### src/rtl/fp16_pkg.sv
// fp16_pkg: shared FP16 constants, the argmax FSM state type and the NaN helper.
package fp16_pkg;

    localparam int unsigned FP16_W        = 16;
    localparam int unsigned FP16_SIGN_BIT = 15;
    localparam logic [4:0]  FP16_EXP_MAX  = 5'h1F;

    localparam logic [15:0] FP16_POS_ZERO = 16'h0000;
    localparam logic [15:0] FP16_NEG_ZERO = 16'h8000;
    localparam logic [15:0] FP16_QNAN     = 16'h7E00;

    typedef enum logic [1:0] {
        IDLE = 2'd0,
        SCAN = 2'd1,
        DONE = 2'd2
    } state_t;

    // NaN: all-ones exponent with a non-zero mantissa (Inf has a zero mantissa)
    function automatic logic is_nan(input logic [FP16_W-1:0] x);
        return (x[14:10] == FP16_EXP_MAX) && (x[9:0] != 10'd0);
    endfunction

endpackage

### src/rtl/fp16_gt.sv
// fp16_gt: combinational "candidate a beats incumbent b" test for FP16 values.
// A non-NaN always beats a NaN, a NaN never wins, otherwise strict FP16 ordering
// with +0 == -0, infinities ordered normally and subnormals ordered by raw bits.
module fp16_gt
    import fp16_pkg::*;
(
    input  logic [FP16_W-1:0] a,
    input  logic [FP16_W-1:0] b,
    output logic              a_gt_b
);

    logic        w_a_nan;
    logic        w_b_nan;
    logic        w_a_neg;
    logic        w_b_neg;
    logic [14:0] w_a_mag;
    logic [14:0] w_b_mag;
    logic        w_both_zero;
    logic        w_ord_gt;

    // Sign/magnitude ordering, then fold in the NaN rules
    always_comb begin
        w_a_nan     = is_nan(a);
        w_b_nan     = is_nan(b);
        w_a_neg     = a[FP16_SIGN_BIT];
        w_b_neg     = b[FP16_SIGN_BIT];
        w_a_mag     = a[14:0];
        w_b_mag     = b[14:0];
        w_both_zero = (w_a_mag == 15'd0) && (w_b_mag == 15'd0);
        w_ord_gt    = 1'b0;

        if (w_both_zero) begin
            w_ord_gt = 1'b0;
        end else if (w_a_neg != w_b_neg) begin
            w_ord_gt = !w_a_neg;
        end else if (!w_a_neg) begin
            w_ord_gt = (w_a_mag > w_b_mag);
        end else begin
            w_ord_gt = (w_a_mag < w_b_mag);
        end

        a_gt_b = !w_a_nan && (w_b_nan || w_ord_gt);
    end

endmodule

### src/rtl/fp16_argmax.sv
// fp16_argmax: captures NUM_CLASSES FP16 logits on start, scans them one per
// clock and reports the index/value of the largest plus a sticky NaN flag.
module fp16_argmax
    import fp16_pkg::*;
#(
    parameter  int unsigned DATA_WIDTH  = 16,
    parameter  int unsigned NUM_CLASSES = 10,
    localparam int unsigned IDX_W       = $clog2(NUM_CLASSES)
) (
    input  logic                              clk,
    input  logic                              reset,
    input  logic                              start,
    input  logic [NUM_CLASSES*DATA_WIDTH-1:0] logits,
    output logic                              busy,
    output logic                              done,
    output logic [IDX_W-1:0]                  class_idx,
    output logic [DATA_WIDTH-1:0]             max_val,
    output logic                              nan_seen
);

    state_t                r_state;
    state_t                w_state_nxt;

    logic [DATA_WIDTH-1:0] r_elems [NUM_CLASSES];
    logic [IDX_W-1:0]      r_ptr;
    logic [IDX_W-1:0]      r_best_idx;
    logic [DATA_WIDTH-1:0] r_best_val;
    logic                  r_nan_acc;

    logic                  r_busy;
    logic                  r_done;
    logic [IDX_W-1:0]      r_class_idx;
    logic [DATA_WIDTH-1:0] r_max_val;
    logic                  r_nan_seen;

    logic [DATA_WIDTH-1:0] w_cand;
    logic                  w_repl;
    logic                  w_last;
    logic [IDX_W-1:0]      w_best_idx_nxt;
    logic [DATA_WIDTH-1:0] w_best_val_nxt;
    logic                  w_nan_nxt;

    // Candidate versus current best
    fp16_gt u_gt (
        .a      (w_cand),
        .b      (r_best_val),
        .a_gt_b (w_repl)
    );

    // Current element and the post-update best for this scan step
    always_comb begin
        w_cand         = r_elems[r_ptr];
        w_last         = (r_ptr == IDX_W'(NUM_CLASSES - 1));
        w_best_idx_nxt = w_repl ? r_ptr  : r_best_idx;
        w_best_val_nxt = w_repl ? w_cand : r_best_val;
        w_nan_nxt      = r_nan_acc | is_nan(w_cand);
    end

    // State register
    always_ff @(posedge clk or posedge reset) begin
        if (reset) begin
            r_state <= IDLE;
        end else begin
            r_state <= w_state_nxt;
        end
    end

    // Next-state logic: start is only honoured in IDLE, DONE lasts one cycle
    always_comb begin
        w_state_nxt = r_state;
        case (r_state)
            IDLE:    if (start)  w_state_nxt = SCAN;
            SCAN:    if (w_last) w_state_nxt = DONE;
            DONE:    w_state_nxt = IDLE;
            default: w_state_nxt = IDLE;
        endcase
    end

    // Status outputs registered from the next state so they track r_state exactly
    always_ff @(posedge clk or posedge reset) begin
        if (reset) begin
            r_busy <= 1'b0;
            r_done <= 1'b0;
        end else begin
            r_busy <= (w_state_nxt != IDLE);
            r_done <= (w_state_nxt == DONE);
        end
    end

    // Capture on start, running best during SCAN, result load on the last element
    always_ff @(posedge clk or posedge reset) begin
        if (reset) begin
            for (int unsigned i = 0; i < NUM_CLASSES; i++) begin
                r_elems[i] <= '0;
            end
            r_ptr       <= '0;
            r_best_idx  <= '0;
            r_best_val  <= FP16_POS_ZERO;
            r_nan_acc   <= 1'b0;
            r_class_idx <= '0;
            r_max_val   <= FP16_POS_ZERO;
            r_nan_seen  <= 1'b0;
        end else begin
            case (r_state)
                IDLE: begin
                    if (start) begin
                        for (int unsigned i = 0; i < NUM_CLASSES; i++) begin
                            r_elems[i] <= logits[i*DATA_WIDTH +: DATA_WIDTH];
                        end
                        r_best_idx <= '0;
                        r_best_val <= logits[DATA_WIDTH-1:0];
                        r_nan_acc  <= is_nan(logits[DATA_WIDTH-1:0]);
                        r_ptr      <= IDX_W'(1);
                    end
                end
                SCAN: begin
                    r_best_idx <= w_best_idx_nxt;
                    r_best_val <= w_best_val_nxt;
                    r_nan_acc  <= w_nan_nxt;
                    if (w_last) begin
                        r_class_idx <= w_best_idx_nxt;
                        r_max_val   <= w_best_val_nxt;
                        r_nan_seen  <= w_nan_nxt;
                    end else begin
                        r_ptr <= r_ptr + IDX_W'(1);
                    end
                end
                default: begin
                end
            endcase
        end
    end

    assign busy      = r_busy;
    assign done      = r_done;
    assign class_idx = r_class_idx;
    assign max_val   = r_max_val;
    assign nan_seen  = r_nan_seen;

endmodule

### config.mk
export PLATFORM = asap7
export DESIGN_NAME = fp16_argmax
export DESIGN_NICKNAME = d
export VERILOG_FILES = /design/src/rtl/fp16_pkg.sv /design/src/rtl/fp16_gt.sv /design/src/rtl/fp16_argmax.sv
export SDC_FILE = /design/constraint.sdc
export NUM_CORES = 1
export LEC_CHECK = 0
export ABC_AREA = 1
export BUFFER_PORTS_ARGS = -buffer_cell BUFx2_ASAP7_75t_R
export CORE_MARGIN = 0.75
export CORE_UTILIZATION = 40
export CORNER = TC
export DETAILED_ROUTE_END_ITERATION = 10
export GPL_ROUTABILITY_DRIVEN = 0
export SYNTH_ARGS = -nofsm -noshare
export SYNTH_HDL_FRONTEND = slang
export SYNTH_HIERARCHICAL = 1
export SYNTH_MINIMUM_KEEP_SIZE = 0
export SYNTH_SLANG_ARGS = --single-unit
### constraint.sdc
# times in ps, capacitances in fF
create_clock -name clk -period 730 [get_ports clk]
set_clock_uncertainty 5 [all_clocks]
set_input_delay 36.5 -clock clk [delete_from_list [all_inputs] [get_ports clk]]
set_output_delay 36.5 -clock clk [all_outputs]
set_load 2 [all_outputs]
# ---- Yosys cells after proc, flatten, opt, wreduce, memory -nomap -nowiden
# Cells that the tools add are included.
dict set report totals {
  word_cells 75
  register_bits 210
}
dict set report op_classes {
  order_cmp 3
  muxes 20
  n_bitwise 2
  n_reduce_logical 20
  n_eq_ne 9
  addsub 1
}
# op n
set ops {}
lappend ops {{$bmux W16 S4} 1}
lappend ops {{$mux W16} 4}
lappend ops {{$pmux W16 S2} 1}
lappend ops {{$logic_not A15 Y1} 2}
lappend ops {{$reduce_bool A10 Y1} 3}
lappend ops {{$mux W4} 4}
lappend ops {{$pmux W4 S2} 2}
lappend ops {{$eq A5 B5 Y1 const B} 3}
lappend ops {{$gt A15 B15 Y1} 1}
lappend ops {{$lt A15 B15 Y1} 1}
lappend ops {{$reduce_and A2 Y1} 3}
lappend ops {{$ge A5 B5 Y1 const B} 1}
lappend ops {{$logic_and A1 B1 Y1} 5}
lappend ops {{$not A4 Y5} 1}
lappend ops {{$add A4 B1 Y4 const B} 1}
lappend ops {{$eq A4 B4 Y1 const B} 1}
lappend ops {{$mux W1} 4}
lappend ops {{$mux W2} 2}
lappend ops {{$ne A2 B2 Y1 const B} 2}
lappend ops {{$pmux W2 S2} 1}
lappend ops {{$reduce_bool A2 Y1} 2}
lappend ops {{$reduce_and A3 Y1} 1}
lappend ops {{$eq A2 B1 Y1 const B} 1}
lappend ops {{$eq A2 B2 Y1 const B} 1}
lappend ops {{other kinds (6)} 7}

# ---- Depth between registers and ports, before layout
# Gate-level depths: netlist of the first run.
dict set report depth {
  ltp_word 12
  depth_mapped 22
}

# ---- By module
# Netlist of the first run, hierarchy kept.
# mod cells_each seq_area_each_um2 n_inst area_each_um2
set modules_own_cells {}
lappend modules_own_cells {fp16_argmax 1093 79.228 1 159.549}
lappend modules_own_cells {fp16_gt 133 0.000 1 12.670}

# ---- Worst setup path before layout of the first run
# Ideal clock, no wire load.
dict set report synth_path {
  path_kind {flip-flop to flip-flop}
  startpoint {register r_ptr[1]}
  endpoint {register r_best_val[9]}
  arrival_time_ps 508.4
  period_less_slack_ps 522.0
  path_buffers 2
  stages_incl_launch_ff 21
  slack_ps 208.0
  cell_sequence {DFFASRHQNx1 > INVx3 > NAND2x2 > BUFx3 > OA21x2 > OAI21x1 > OAI21x1 > OAI21x1 > NAND2x1 > NAND2x1 > NOR3x2 > NAND2x2 > NOR2x1 > OAI21x1 > NAND2x1 > AOI21x1 > BUFx2 > NOR2x1 > AOI21x1 > NOR2x1 > AO221x1}
}
dict set report synth_between {
  elab_chain_len 12
}
# element line_no
set synth_lines {}
lappend synth_lines {{start, declared} fp16_argmax.sv:25} ;# logic [IDX_W-1:0] r_ptr;
lappend synth_lines {{start signal, assigned} fp16_argmax.sv:125} ;# r_ptr <= r_ptr + IDX_W'(1);
lappend synth_lines {{$not A4 Y5 (not written as such) (*)} fp16_argmax.sv:52} ;# w_cand = r_elems[r_ptr];
lappend synth_lines {{$bmux W16 S4 (*)} fp16_argmax.sv:52}
lappend synth_lines {{$mux W16 (not written as such) (*) (2 in series)} fp16_argmax.sv:52}
lappend synth_lines {{net w_cand[12]} fp16_argmax.sv:36} ;# logic [DATA_WIDTH-1:0] w_cand;
lappend synth_lines {{$gt A15 B15 Y1 or $lt A15 B15 Y1 (tied branches)} {fp16_gt.sv:37, fp16_gt.sv:39}}
lappend synth_lines {{$mux W1} fp16_gt.sv:36} ;# end else if (!w_a_neg) begin
lappend synth_lines {{$mux W1} fp16_gt.sv:34} ;# end else if (w_a_neg != w_b_neg) begin
lappend synth_lines {{$mux W1} fp16_gt.sv:32} ;# if (w_both_zero) begin
lappend synth_lines {{$logic_or A1 B1 Y1} fp16_gt.sv:42} ;# a_gt_b = !w_a_nan && (w_b_nan || w_ord_gt);
lappend synth_lines {{$logic_and A1 B1 Y1 (*)} fp16_gt.sv:42}
lappend synth_lines {{net w_repl} fp16_argmax.sv:37} ;# logic w_repl;
lappend synth_lines {{$mux W16 (*)} fp16_argmax.sv:55} ;# w_best_val_nxt = w_repl ? w_cand : r_best_val;
lappend synth_lines {{$pmux W16 S2 (*)} fp16_argmax.sv:104} ;# case (r_state)
lappend synth_lines {{end signal, assigned} fp16_argmax.sv:111} ;# r_best_val <= logits[DATA_WIDTH-1:0];
lappend synth_lines {{end signal, assigned} fp16_argmax.sv:118} ;# r_best_val <= w_best_val_nxt;
lappend synth_lines {{end, declared} fp16_argmax.sv:27} ;# logic [DATA_WIDTH-1:0] r_best_val;
# The timed path passes the listed nets; every way through them passes the cells marked *. The select of a mux whose other input is x is not followed.
# A chain may end at the register's enable or synchronous reset.

# ---- Worst setup path in the final report of the first run
dict set report layout_path {
  startpoint {register r_ptr[0]}
  endpoint {register r_best_val[2]}
}
# The elaborated chain is that of the path after synthesis.

==> flow_summary.yaml, run 1 <==
sta:
  finalMaxSlewViolations: 0
  finalCritPeriodShare_pct: 91.86
  fmax_ghz: 1.491
  relSlewSlack_pct: 16.31
  setup_ws_ps: 59.42
  setup_violations: 0
  finalSetupTns_ps: 0
  worst_pin_slew_ps: 267.8
  rsz0062_at_grt: "no"
  min_period_ps: 670.6
  worst_hold_slack_ps: 4.646
  hold_violations: 0
cells_and_area:
  stdcell_area_sq_um: 249.1
  final_nets: 2391
  utilization_pct: 58.54
  nFillCells: 2221
  num_antenna_cells: 0
  drive_above_1_share_pct: 43.93
  stdcell_count: 2399
  synthToLayoutAreaGrowth_pct: 44.64
yosys:
  synth_warnings: 33
  synth.most_common_cell: "NOR2x1"
  async_reset_ff_share_pct: 100.0
  yosysTopAreaCell: "DFFASRHQNx1"
  synth_ff_type: "DFFASRHQNx1"
  synth_top_area_share_pct: 46.00
  synth.cell_area_sq_um: 172.2
  syn_inst: 1226
  avgSynthCellArea_sq_um: 0.1405
  synth_commonest_cells: "NOR2x1, DFFASRHQNx1, AO21x1"
  ys_types: 40
  yosys_register_bits: 209
  ys_top_cells_by_area: "DFFASRHQNx1, NOR2x1, AO21x1"
  ys_seq_area_share_pct: 46.00
setup_path:
  critPathLaunchType: "register"
  cp.arrival_ps: 762
  slowest_stage: "NAND2x2"
  slowest_delay_ps: 77
  cp_top_family: "simple AND/OR/NAND/NOR gates"
  critical_path.endpoint_type: "register"
  critPathKind: "reg2reg"
  critPathRequiredTime_ps: 822
  crit_chain: "BUFx6f > NAND2x2 > OA21x2 > AND3x1 > OAI21x1 > NAND2x1 > NAND2x1 > NOR3x2 > NAND2x2 > INVx2 > AOI21x1 > OAI21x1 > NAND2x1 > AOI21x1 > BUFx3 > NOR2x1 > AOI21x1 > NOR2x1 > AO221x1"
  crit_fanout: 55
  cp_num_buf_inv: 3
clocking:
  clock_tree.buffer_depth: 3
  post-cts-setup-buffers: 0
  insertion_delay_ps: 107
  cts_root_buf: "BUFx4"
  htree_levels: 1
  cts_sinks: 209
  cts_tree: "built"
  clk_pin_slew_ps: 16
  cts_buffers: 28
  cts_resized: 0
detailed_routing:
  antenna_left: 0
  wl_m2_um: 1836
  routed_via_density: 6.370
  wire_per_inst_um: 2.070
  drt-initial-drc-count: 295
  vias: 15280
  wl_um: 4966
  wl_m3_um: 2554
  first_pass_iters: 4
  drc: 0
  dr_wl_m4_um: 434
global_route:
  grt_pass1_wl_um: 7018
  grt_pass1_vias: 13060
  grt_use_total_pct: 11.02
  grt-ovfl-total: 0
  grt_max_degree: 90
floorplanning:
  core_region_area_sq_um: 425.5
  start_util_pct: 40.47
  num_io_pins: 186
  num_rows: 76
  die_w_um: 22.25
  die_area_sq_um: 495.0
  die_height_um: 22.25
power:
  power_density_nw_per_um2: 10400
  p_sw_mw: 1.123
  p_leak_nw: 167.1
  p_int_mw: 1.467
  totalPowerFinal_mw: 2.591
  swShare_pct: 43.36
  seqPwrFrac_pct: 28.0
  clock_power_share_pct: 12.0
  combinationalPowerShare_pct: 60.0
  vdd_drop_max_mv: 4.441
run:
  maxCapViolCount: 0
placement:
  io_buffers: 185
  place_hpwl_um: 3215
  pre_cts_ws_ps: 76.45
  dpl-instance-area_sq_um: 195.1
  placedCellCount: 1714
min_path:
  min-delay-path-class: "in2async"
run_status:
  status: "finished clean"
==> per-layer routing <==
layer  track usage, %  part of all wire (%)  up-vias
M7                  0                     0        -
M6                  0                     0        2
M5              2.184                   2.8        2
M4              2.362                   8.7      169
M3              22.25                    51      945
M2              27.08                    37     8368
M1                  -                     -     5796
==> tightest hold or removal path, cell delays in order <==
cell and delay, ps:
BUFx2 15, BUFx2 17, BUFx2 20, INVx4 57
==> registers in the layout, indices dropped and copies added, names as in the netlist <==
name,flops
r_elems,160
r_best_idx,4
r_ptr,4
nan_seen,1
done,1
r_nan_acc,1
busy,1
class_idx,4
max_val,16
r_state,1
r_best_val,16
==> final cells by class <==
class / count / area [sq um] / area share [%]
multi-input cells: 823 / 81.23 / 32.61
flip-flops and latches: 209 / 79.23 / 31.81
repair buffers: 840 / 62.04 / 24.90
tie cells: 209 / 9.142 / 3.670
clock buffers: 46 / 6.896 / 2.769
inverters: 117 / 5.395 / 2.166
well taps: 152 / 4.432 / 1.779
clock inverters: 3 / 0.7436 / 0.2985
==> timing repair <==
item | CTS | global route
endpoints found under the setup margin | 0 | 0
hold buffers | 354 | 282
hold endpoints to repair | 264 | 264
==> cells in the final DEF, fill, tap and decap left out, types with 10 or more instances in the layout <==
cell and instances:
OR3x1 10, AO22x1 10, BUFx8 30, OA21x2 44
TIEHIx1 209, INVx1 105, NAND2x1 84, BUFx2 831
AO21x1 196, NOR2x1 249, AOI211x1 13, BUFx3 12
AND2x2 18, OAI21x1 74, AOI21x1 51, DFFASRHQNx1 209
==> power groups by stage <==
stage	combinational (mW)	clock (mW)	sequential [mW]
2_1_floorplan	1.21	0	0.708
3_3_place_gp	1.34	0	0.731
3_5_place_dp	1.36	0	0.729
4_1_cts	1.49	0.312	0.724
5_1_grt	1.63	0.325	0.735
6_report	1.56	0.310	0.725
==> kinds of logic after synthesis <==
family                 synth area share (%)
AND/OR/NAND/NOR                       21.86
flip-flops                            46.00
other                               0.02540
AO/OA/AOI/OAI                         24.35
buffers and inverters                 6.807
XOR/XNOR                             0.9567
==> worst paths after layout <==
check                                        start                         to  slack [ps]  depth (start not counted)
setup / recovery              r_ptr[0]$_DFFE_PP0P_  r_best_val[2]$_DFFE_PP0P_          59                         19
hold / removal                               reset   class_idx[0]$_DFFE_PP0P_           5                          4
setup reg to reg              r_ptr[0]$_DFFE_PP0P_  r_best_val[2]$_DFFE_PP0P_          59                         19
hold reg to reg            max_val[15]$_DFFE_PP0P_    max_val[15]$_DFFE_PP0P_          65                          3
max in group asynchronous                    reset  r_best_val[2]$_DFFE_PP0P_         536                          5
min in group clk                         logits[1]   r_elems[145]$_DFFE_PP0P_           7                          5
Power figures use the tool's default switching activity.
==> inputs of run 2 (changes only) <==
- SYNTH_HIERARCHICAL: 1 -> unset
- SYNTH_MINIMUM_KEEP_SIZE: 0 -> unset
==> flow_summary.yaml, run 2 <==
run_status:
  status: "complete, but fails checks"
  violations: "slew limit"
clocking:
  clock_tree.buffer_depth: 3
  clk_pin_slew_ps: 18
  cts_root_buf: "BUFx8"
  post-cts-setup-buffers: 0
  insertion_delay_ps: 87
  htree_levels: 1
  cts_resized: 0
  cts_sinks: 209
  cts_buffers: 14
  cts_tree: "built"
setup_path:
  critPathLaunchType: "register"
  cp.arrival_ps: 754
  critPathRequiredTime_ps: 781
  crit_fanout: 78
  critical_path.endpoint_type: "register"
  critPathKind: "reg2reg"
yosys:
  yosysTopAreaCell: "DFFASRHQNx1"
  synth_warnings: 1
  ys_seq_area_share_pct: 43.25
  ys_types: 41
  avgSynthCellArea_sq_um: 0.1393
  ys_top_cells_by_area: "DFFASRHQNx1, NOR2x1, OAI21x1"
  synth_commonest_cells: "NOR2x1, DFFASRHQNx1, AO21x1"
  synth_ff_type: "DFFASRHQNx1"
  synth.cell_area_sq_um: 183.2
  yosys_register_bits: 209
  syn_inst: 1315
  async_reset_ff_share_pct: 100.0
  synth_top_area_share_pct: 43.25
  synth.most_common_cell: "NOR2x1"
sta:
  finalMaxSlewViolations: 20
  finalCritPeriodShare_pct: 96.25
  finalSetupTns_ps: 0
  relSlewSlack_pct: -1.896
  worst_pin_slew_ps: 326.1
  fmax_ghz: 1.423
  setup_violations: 0
  hold_violations: 0
  rsz0062_at_grt: "no"
  min_period_ps: 702.6
floorplanning:
  die_height_um: 22.90
  start_util_pct: 40.16
  core_region_area_sq_um: 456.1
  num_io_pins: 186
  die_area_sq_um: 524.4
  die_w_um: 22.90
  num_rows: 79
global_route:
  grt_max_degree: 166
  grt_pass1_wl_um: 7258
  grt-ovfl-total: 0
  grt_use_total_pct: 10.76
  grt_pass1_vias: 13660
cells_and_area:
  drive_above_1_share_pct: 34.77
  largest_register_ffs: 160
  mostFrequentLayoutCell: "BUFx2"
  final_nets: 2272
  most-common-layout-cells: "BUFx2, NOR2x1, DFFASRHQNx1, TIEHIx1, AO21x1"
  nFillCells: 2383
  synthToLayoutAreaGrowth_pct: 33.39
  utilization_pct: 53.57
  num_antenna_cells: 0
  stdcell_area_sq_um: 244.3
  regMostFlops: "r_elems"
  stdcell_count: 2275
power:
  power_density_nw_per_um2: 11140
  p_int_mw: 1.444
  p_sw_mw: 1.277
  p_leak_nw: 160.7
  combinationalPowerShare_pct: 62.6
  vdd_drop_max_mv: 4.368
  clock_power_share_pct: 10.1
  seqPwrFrac_pct: 27.3
  swShare_pct: 46.94
detailed_routing:
  wire_per_inst_um: 2.102
  antenna_left: 0
  drt-initial-drc-count: 345
  drc: 0
  wl_um: 4783
  routed_via_density: 6.524
  first_pass_iters: 4
  vias: 14840
placement:
  dpl-instance-area_sq_um: 205.0
  io_buffers: 185
  placedCellCount: 1801
  place_hpwl_um: 3362
min_path:
  min-delay-path-class: "in2reg"
run:
  maxCapViolCount: 0
## run 2: cells by family (layout without fill, tap and decap cells)
| family | count (synthesis) | in the layout | synth area share [%] |
|---|---|---|---|
| and+or+nand+nor | 447 | 448 | 22.55 |
| buffers and inverters | 199 | 792 | 6.997 |
| other | 1 | 209 | 0.02388 |
| AOI/OAI and AO/OA | 439 | 439 | 25.42 |
| xor gates and xnor gates | 20 | 20 | 1.759 |
| DFF | 209 | 209 | 43.25 |
## run 2: timing repair
action / CTS / global route
hold endpoints to repair: 247 / 125
endpoints found under the setup margin: 0 / 3
hold buffers: 366 / 81
## run 2: per-layer routing
metal | track usage [%] | vias to the layer above | wire [um]
M7 | 0 | - | 0
M6 | 0 | 0 | 0
M5 | 1.451 | 0 | 98
M4 | 1.833 | 123 | 381
M3 | 22.75 | 792 | 2429
M2 | 26.29 | 8269 | 1873
M1 | - | 5659 | -
## run 2: power by group through the flow
stage / sequential [mW] / combinational [mW] / clock [mW]
floorplan: 0.719 / 1.40 / 0
global placement: 0.750 / 1.53 / 0
global route: 0.752 / 1.79 / 0.287
CTS: 0.743 / 1.68 / 0.277
finish: 0.742 / 1.70 / 0.275
detailed placement: 0.749 / 1.54 / 0
## run 2: final cells by class
cell class | count | area (sq um) | area share [%]
clock buffers | 19 | 4.913 | 2.011
repair buffers | 651 | 48.96 | 20.04
multi-input cells | 907 | 91.17 | 37.31
clock inverters | 5 | 0.9185 | 0.3759
inverters | 117 | 5.395 | 2.208
tie cells | 209 | 9.142 | 3.741
flip-flops and latches | 209 | 79.23 | 32.43
well taps | 158 | 4.607 | 1.886
## run 2: path summary, 6_finish.rpt
check,slack (ps),start,end,depth (start not counted)
hold / removal,1,logits[17],r_elems[129]$_DFFE_PP0P_,4
min in group asynchronous,10,reset,r_elems[137]$_DFFE_PP0P_,4
setup / recovery,27,r_ptr[0]$_DFFE_PP0P_,r_best_val[12]$_DFFE_PP0P_,17
setup reg to reg,27,r_ptr[0]$_DFFE_PP0P_,r_best_val[12]$_DFFE_PP0P_,17
max in group asynchronous,494,reset,r_elems[67]$_DFFE_PP0P_,6
hold reg to reg,52,r_nan_acc$_DFFE_PP0P_,r_nan_acc$_DFFE_PP0P_,1
## run 2: worst max-delay path, stage by stage (launching register included)
cell and delay (ps):
DFFASRHQNx1 80, BUFx10 47, NOR2x2 59, INVx5 26, NOR2x1 16, NOR2x1 15, AOI21x1 15, AOI21x1 23
INVx1 24, NOR2x1 16, NAND3x1 19, NOR2x1 19, INVx1 17, AND2x2 60, INVx2 52, NAND2x1 87
OAI21x1 31, OAI21x1 17
## run 2: stage by stage
stage	setup slack (ps)	total power, mW	hold slack [ps]
after floorplan	115.0	2.121	37.83
after detailed placement	49.99	2.291	51.30
final	27.35	2.721	1.431
after global routing	1.380	2.826	0.1819
after global placement	58.42	2.277	52.82
after CTS	48.44	2.699	-33.77
==> inputs of run 3 (changes only) <==
- HOLD_SLACK_MARGIN: unset -> 5.0
- SKIP_CTS_REPAIR_TIMING: unset -> 1
==> flow_summary.yaml, run 3 (synthesized netlist as in run 2, its figures left out) <==
run_status:
  status: "complete, but fails checks"
  violations: "hold timing, slew limit"
detailed_routing:
  first_pass_iters: 3
  wl_m3_um: 2389
  routed_via_density: 6.639
  dr_wl_m4_um: 357
  wl_um: 4728
  antenna_left: 0
  drt-initial-drc-count: 312
  wire_per_inst_um: 2.155
  wl_m2_um: 1861
  vias: 14570
  drc: 0
placement:
  pre_cts_ws_ps: 49.99
  place_hpwl_um: 3362
  dpl-instance-area_sq_um: 205.0
  io_buffers: 185
global_route:
  grt_max_degree: 166
  grt_pass1_wl_um: 6768
  grt_pass1_vias: 11770
  grt-ovfl-total: 0
  grt_use_total_pct: 10.21
setup_path:
  crit_chain: "BUFx10 > NOR2x2 > INVx5 > NOR2x1 > NOR2x1 > AOI21x1 > AOI21x1 > INVx1 > NOR2x1 > NAND3x1 > NOR2x1 > INVx1 > AND2x2 > INVx2 > NAND2x1 > OAI21x1 > OAI21x1"
  cp.arrival_ps: 757
  rrSetupSlack_ps: 25
  slowest_delay_ps: 84
  crit_fanout: 78
  regToRegStartpoint: "r_ptr[0]$_DFFE_PP0P_"
  critPathKind: "reg2reg"
  crit_top_cell: "NOR2x1"
  critPathRequiredTime_ps: 781
  critPathLaunchType: "register"
  reg2reg_depth: 17
  slowest_stage: "NAND2x1"
  reg2reg_to: "r_best_val[15]$_DFFE_PP0P_"
  critical_path.endpoint_type: "register"
cells_and_area:
  mostFrequentLayoutCell: "BUFx2"
  most-common-layout-cells: "BUFx2, NOR2x1, DFFASRHQNx1, TIEHIx1, AO21x1"
  multi_input_area_sq_um: 91.17
  num_antenna_cells: 0
  stdcell_area_sq_um: 238.4
  synthToLayoutAreaGrowth_pct: 30.17
  drive_above_1_share_pct: 32.17
  largest_register_ffs: 160
  regMostFlops: "r_elems"
  utilization_pct: 52.27
  regArea_sq_um: 79.23
  final_nets: 2191
  nFillCells: 2422
sta:
  fmax_ghz: 1.418
  relSlewSlack_pct: -8.222
  hold_violations: 125
  setup_ws_ps: 24.69
  finalCritPeriodShare_pct: 96.62
  rsz0062_at_grt: "no"
  finalSetupTns_ps: 0
  finalMaxSlewViolations: 33
  worst_hold_slack_ps: -32.91
  worst_pin_slew_ps: 346.3
  min_period_ps: 705.3
  setup_violations: 0
clocking:
  clk_pin_slew_ps: 19
  htree_levels: 1
  clock_tree.buffer_depth: 3
  cts_tree: "built"
  cts_root_buf: "BUFx8"
  cts_sinks: 209
  insertion_delay_ps: 88
  cts_buffers: 14
min_path:
  min-delay-path-class: "in2reg"
  hold_path_startpoint: "logits[107]"
  whs_endpoint: "r_elems[59]$_DFFE_PP0P_"
  hold_path_depth: 2
floorplanning:
  start_util_pct: 40.16
  die_height_um: 22.90
  core_region_area_sq_um: 456.1
  num_rows: 79
  num_io_pins: 186
  die_w_um: 22.90
  die_area_sq_um: 524.4
power:
  vdd_drop_max_mv: 4.111
  p_leak_nw: 155.1
  power_density_nw_per_um2: 11370
run:
  maxCapViolCount: 0
## run 3: layout make-up
class                   count  share of cell area, %
tie cells                 209                  3.834
well taps                 158                  1.932
multi-input cells         907                  38.24
clock buffers              19                  2.061
clock inverters             5                 0.3852
inverters                 117                  2.263
flip-flops and latches    209                  33.23
repair buffers            570                  18.06
## run 3: power by group
part	switching (mW)	internal, mW	leakage [nW]	total [mW]
Combinational	0.988	0.706	111	1.69
Clock	0.131	0.145	8.23	0.276
Sequential	0.157	0.585	36.0	0.742
Total	1.28	1.44	155	2.71
## run 3: per-stage QoR
| stage | cells | power (mW) |
|---|---|---|
| finish | 2194 | 2.711 |
| detailed placement | 1801 | 2.291 |
| CTS | 1825 | 2.564 |
| global placement | 1801 | 2.277 |
| global route | 2194 | 2.814 |
| floorplan | 1523 | 2.121 |
## run 3: worst max-delay path by stage
stage,from,to,slack [ps],cells after the start
after floorplan,reset,busy$_DFF_PP0_,115,1
after global placement,r_ptr[0]$_DFFE_PP0P_,r_best_idx[2]$_DFFE_PP0P_,58,18
after detailed placement,r_ptr[0]$_DFFE_PP0P_,r_best_idx[2]$_DFFE_PP0P_,50,18
after CTS,r_ptr[0]$_DFFE_PP0P_,r_best_idx[2]$_DFFE_PP0P_,48,18
after global routing,r_ptr[0]$_DFFE_PP0P_,r_best_val[15]$_DFFE_PP0P_,1,17
final,r_ptr[0]$_DFFE_PP0P_,r_best_val[15]$_DFFE_PP0P_,25,17
## run 3: metal layers
| metal | GRT usage (%) | part of all wire (%) | vias to the layer above |
|---|---|---|---|
| M5 | 1.520 | 2.5 | 0 |
| M1 | - | - | 5497 |
| M2 | 25.58 | 39 | 8181 |
| M7 | 0 | 0 | - |
| M4 | 2.119 | 7.6 | 129 |
| M3 | 20.68 | 51 | 759 |
| M6 | 0 | 0 | 0 |
## run 3: critical path, delay by kind of cell (launching register included)
family | cells | cell delay, ps
compound gates | 4 | 86
flops | 1 | 80
simple gates | 8 | 291
buf+inv | 5 | 166
